==> src/rtl/jtkicker_pkg.sv <==
// Shared definitions for the jtkicker object ROM path: SDRAM address width,
// slot FSM states and per-variant object ROM offsets in SDRAM.
package jtkicker_pkg;

    localparam int SDRAM_AW = 22;

    typedef enum logic [1:0] {
        IDLE,
        REQ,
        DATA
    } slot_state_t;

    // 16-bit word offsets of the object ROM region for each game variant
    localparam logic [SDRAM_AW-1:0] KICKER_OBJ_OFFSET  = 22'h08_0000;
    localparam logic [SDRAM_AW-1:0] SHAOLIN_OBJ_OFFSET = 22'h0A_0000;
    localparam logic [SDRAM_AW-1:0] YIEAR_OBJ_OFFSET   = 22'h0C_0000;

endpackage

==> src/rtl/jtkicker_objrom_slot.sv <==
// Object ROM slot: turns 32-bit word requests into two-halfword SDRAM bursts
// and keeps the last fetched word in a one-entry tag cache.
module jtkicker_objrom_slot
    import jtkicker_pkg::*;
#(
    parameter int                  AW     = 14,
    parameter logic [SDRAM_AW-1:0] OFFSET = KICKER_OBJ_OFFSET
)(
    input  logic                clk,
    input  logic                rst,
    input  logic                downloading,
    input  logic                slot_cs,
    input  logic [AW-1:0]       slot_addr,
    output logic                slot_ok,
    output logic [31:0]         slot_dout,
    output logic                sdram_req,
    output logic [SDRAM_AW-1:0] sdram_addr,
    input  logic                sdram_ack,
    input  logic                sdram_dst,
    input  logic [15:0]         data_read
);

    slot_state_t   state, state_nx;
    logic [AW-1:0] pend;
    logic [AW-1:0] tag;
    logic          valid;
    logic          no_cache;
    logic          cnt;
    logic [15:0]   buf_lo;
    logic          hit;
    logic          capture;
    logic          last;

    // Word address -> halfword address, wrapping modulo 2^SDRAM_AW
    function automatic logic [SDRAM_AW-1:0] burst_addr(input logic [AW-1:0] a);
        logic [SDRAM_AW-1:0] half;
        half = SDRAM_AW'({a, 1'b0});
        return OFFSET + half;
    endfunction

    assign hit     = valid && (tag == slot_addr);
    // A dst in the ack cycle itself belongs to the burst being accepted
    assign capture = sdram_dst && ((state == DATA) || (state == REQ && sdram_ack));
    assign last    = capture && cnt;
    assign slot_ok = slot_cs && hit && !downloading && (state == IDLE);

    always_comb begin
        state_nx = state;
        case (state)
            IDLE: if (slot_cs && !downloading && !hit) state_nx = REQ;
            REQ:  if (sdram_ack) state_nx = DATA;
            DATA: if (last) state_nx = IDLE;
            default: state_nx = IDLE;
        endcase
    end

    always_ff @(posedge clk) begin
        if (rst) begin
            state      <= IDLE;
            sdram_req  <= 1'b0;
            sdram_addr <= '0;
            valid      <= 1'b0;
            tag        <= '0;
            pend       <= '0;
            slot_dout  <= '0;
            cnt        <= 1'b0;
            buf_lo     <= '0;
            no_cache   <= 1'b0;
        end else begin
            state <= state_nx;
            if (state == IDLE && state_nx == REQ) begin
                pend       <= slot_addr;
                sdram_addr <= burst_addr(slot_addr);
                sdram_req  <= 1'b1;
                cnt        <= 1'b0;
                no_cache   <= 1'b0;
            end
            if (state == REQ && sdram_ack) sdram_req <= 1'b0;
            if (capture) begin
                cnt <= ~cnt;
                if (!cnt) buf_lo <= data_read;
            end
            if (last) begin
                slot_dout <= {data_read, buf_lo};
                tag       <= pend;
            end
            // A burst that overlapped a download is drained but never trusted
            if (downloading) begin
                valid <= 1'b0;
                if (state != IDLE) no_cache <= 1'b1;
            end else if (last) begin
                valid <= !no_cache;
            end
        end
    end

endmodule

==> config.mk <==
export PLATFORM = asap7
export DESIGN_NAME = jtkicker_objrom_slot
export DESIGN_NICKNAME = d
export VERILOG_FILES = /design/src/rtl/jtkicker_pkg.sv /design/src/rtl/jtkicker_objrom_slot.sv
export SDC_FILE = /design/constraint.sdc
export NUM_CORES = 1
export LEC_CHECK = 0
export ABC_AREA = 1
export BUFFER_PORTS_ARGS = -buffer_cell BUFx2_ASAP7_75t_R
export CORE_MARGIN = 2
export CORE_UTILIZATION = 30
export CORNER = TC
export DETAILED_ROUTE_END_ITERATION = 7
export GPL_ROUTABILITY_DRIVEN = 0
export GPL_TIMING_DRIVEN = 0
export HOLD_SLACK_MARGIN = 12.0
export SLEW_MARGIN = 40
export SYNTH_ARGS = -nofsm -noshare
export SYNTH_HDL_FRONTEND = slang
export SYNTH_SLANG_ARGS = --single-unit
==> constraint.sdc <==
# times in ps, capacitances in fF
create_clock -name clk -period 243 [get_ports clk]
set_clock_uncertainty 15 [all_clocks]
set_input_delay 36.45 -clock clk [delete_from_list [all_inputs] [get_ports clk]]
set_output_delay 36.45 -clock clk [all_outputs]
set_load 3 [all_outputs]
==> results_dict.tcl <==
set metrics [dict create \
    r2r-end "pend[4]$_SDFFE_PP0P_" \
    fin_crit_sh 1.31 \
    min_path_cells 5 \
    ioPinCount 92 \
    max_stage_delay_ps 59 \
    power.density_nw_per_um2 11000 \
    end_kind "primary output" \
    vias 4491 \
    max_freq_mhz 3150 \
    finish.instance_area_sq_um 85.7 \
    htree_num_levels 3 \
    initial_utilization 0.307 \
    grt_use_total 0.0579 \
    area_growth_pct 52.2 \
    crit_arrival_ps 266 \
    power_frac_clock 0.335 \
    rows 50 \
    seq_area_frac_synth 0.430 \
    cpMostUsedCell "OR3x1" \
    cts_buffers 9 \
    hold_class "primary input to flip-flop" \
    overflow 0 \
    wire_per_inst_microns 1.88 \
    path_class "flip-flop to primary output" \
    internal_power_uw 689 \
    fin_ws_ps -74.3 \
    power_switching_uw 251 \
    cts_tree "built" \
    crit_fanout 2 \
    grt_pass1_vias 4384 \
    worst_pin_slew_ps 76.5 \
    synth_cells 453 \
    netlist_area_sq_um 56.3 \
    grt_pass1_wl_microns 2320 \
    die-height_microns 17.7 \
    pwr-share-seq 0.470 \
    drive_above_1_share 0.541 \
    core_region_area_sq_um 184 \
    crit_slowest_cell "DFFHQNx1" \
    grt_max_degree 15 \
    antenna_left 0 \
    clock-sinks 83 \
    antenna_cells 0 \
    path_clk_slew_ps 26 \
    drcViolationCount 0 \
    yosys_warnings 1 \
    dr.pass1.iters 6 \
    ff2ff_path_depth 10 \
    comb_power_share 0.195 \
    wl_microns 1490 \
    dieArea_sq_um 313 \
    swShare 0.267 \
    dp_hpwl_microns 1030 \
    place_area_sq_um 66.6 \
    peakVddDrop_v 0.00492 \
    hold_path_end "pend[10]$_SDFFE_PP0P_" \
    final_cells 790 \
    final_cell_mix "BUFx2 (191), INVx1 (88), DFFHQNx1 (83)" \
    slew-limit-headroom 0.761 \
    fin_crit_ps 317 \
    fin_util 0.467 \
    portBuffers 84 \
    dp.cells 643 \
    maxCapViolCount 0 \
    hold_violations 0 \
    ys_types 27 \
    setup_viol 84 \
    die_w_microns 17.7 \
    first_iter_violations 63 \
    start_kind "flip-flop" \
    crit_required_ps 192 \
    clock_latency_ps 66 \
    maxSlewViolCount 0 \
    r2r_start "tag[11]$_SDFFE_PP0P_" \
    clockBufferDepth 2 \
    p_leak_uw 0.0970 \
    rsz0062_at_grt "true" \
    violations "negative setup slack" \
    cts_root_buffer "BUFx4" \
    hold_start "slot_addr[10]" \
    status "finished, violations left" \
    nets 721 \
    finalSetupTns_ps -1799 \
    via_per_inst 5.68 \
    crit_chain "XOR2x2 > INVx1 > OR3x1 > OR3x1 > NOR3x1 > BUFx3" \
    synth-seq-cells 83 \
    layout.cells.most_common "BUFx2" \
    syn_area_per_cell_sq_um 0.124 \
    r2r_slack_ps -37 \
]
worst max path at each step:
| stage | start | endpoint | slack [ps] | depth (start not counted) |
|---|---|---|---|---|
| final | tag[5]$_SDFFE_PP0P_ | slot_ok | -74 | 6 |
| after global routing | tag[5]$_SDFFE_PP0P_ | slot_ok | -88 | 6 |
| after CTS | tag[6]$_SDFFE_PP0P_ | slot_ok | -78 | 6 |
| after detailed placement | tag[2]$_SDFFE_PP0P_ | pend[8]$_SDFFE_PP0P_ | -38 | 9 |
| after global placement | tag[2]$_SDFFE_PP0P_ | sdram_addr[14]$_SDFFE_PP0P_ | -37 | 9 |
| after floorplan | state[0]$_SDFF_PP0_ | tag[6]$_SDFFE_PP0P_ | -19 | 8 |
cells in the mapped netlist:
| library cell | instances | area [sq um] |
|---|---|---|
| NAND2x1 | 62 | 5.42 |
| AOI21x1 | 26 | 3.03 |
| BUFx12f | 2 | 0.525 |
| DFFHQNx1 | 83 | 24.2 |
| XNOR2x2 | 2 | 0.321 |
| BUFx3 | 10 | 0.875 |
| AO21x1 | 19 | 1.66 |
| TIELOx1 | 1 | 0.0437 |
| NOR2x2 | 1 | 0.146 |
| NAND3x1 | 2 | 0.321 |
| OA211x2 | 47 | 5.48 |
| BUFx2 | 19 | 1.39 |
| AND2x2 | 19 | 1.66 |
| INVx4 | 1 | 0.0875 |
| OA22x2 | 1 | 0.146 |
| OAI21x1 | 15 | 1.75 |
| AOI22x1 | 1 | 0.146 |
| INVx1 | 88 | 3.85 |
| XOR2x2 | 4 | 0.642 |
| BUFx6f | 1 | 0.146 |
| OR3x1 | 3 | 0.262 |
| NOR2x1 | 35 | 3.06 |
| OR4x1 | 2 | 0.204 |
| AND2x4 | 1 | 0.146 |
| AND4x1 | 2 | 0.204 |
| AND3x1 | 5 | 0.437 |
| NOR3x1 | 1 | 0.160 |
worst max-delay path: cells and delay by family (launching register included):
family,cells,cell delay [ps]
xor+xnor,1,40
simple gates,3,71
flops,1,59
buf+inv,2,31
logic make-up after synthesis:
group / after synthesis / share of synthesized area
compound gates: 109 / 0.217
xor+xnor: 6 / 0.0171
buf+inv: 121 / 0.122
flops: 83 / 0.430
other cells: 1 / 0.000777
simple gates: 133 / 0.214
per-stage QoR:
step,hold slack [ps],setup WS (ps),total power (uW)
final,15.1,-74.3,940
after global routing,13.8,-87.8,966
after CTS,13.1,-77.8,937
after detailed placement,39.0,-38.2,583
after global placement,38.5,-37.4,582
after floorplan,28.8,-18.7,548
power groups by stage:
stage | clock network, uW | registers, uW | logic, uW
CTS | 319 | 440 | 177
global route | 331 | 443 | 192
floorplan | 0 | 455 | 93.4
global placement | 0 | 456 | 125
detailed placement | 0 | 457 | 126
finish | 314 | 442 | 183
area by class of cell:
cell class | instances | area, sq um
Fill cell | 929 | 98.0
Multi-Input combinational cell | 248 | 28.1
Sequential cell | 83 | 24.2
Timing Repair Buffer | 217 | 19.3
Buffer | 30 | 4.72
Inverter | 89 | 3.97
Tap cell | 100 | 2.92
Clock buffer | 13 | 1.94
Tie cell | 7 | 0.306
Clock inverter | 3 | 0.292
sequential cells by signal (all words and copies together), names as in the netlist:
name	flops
slot_dout	32
cnt	1
state	2
valid	1
tag	14
buf_lo	16
sdram_addr	2
no_cache	1
sdram_req	1
pend	13
layer usage:
metal	up-vias	wire length [microns]	track usage
M1	1874	-	-
M2	2340	570	0.119
M3	221	702	0.112
M4	56	156	0.0329
M5	0	58	0.0197
M6	0	0	0
M7	-	0	0
timing repair:
item	in CTS	in global routing
hold buffers	89	1
gates resized for setup	88	24
gates cloned	12	0
pin swaps	47	34
setup endpoints to repair	84	84
endpoints found under the hold margin	52	1
setup buffers	27	5
Note: power is estimated with default switching activity, not from simulation.
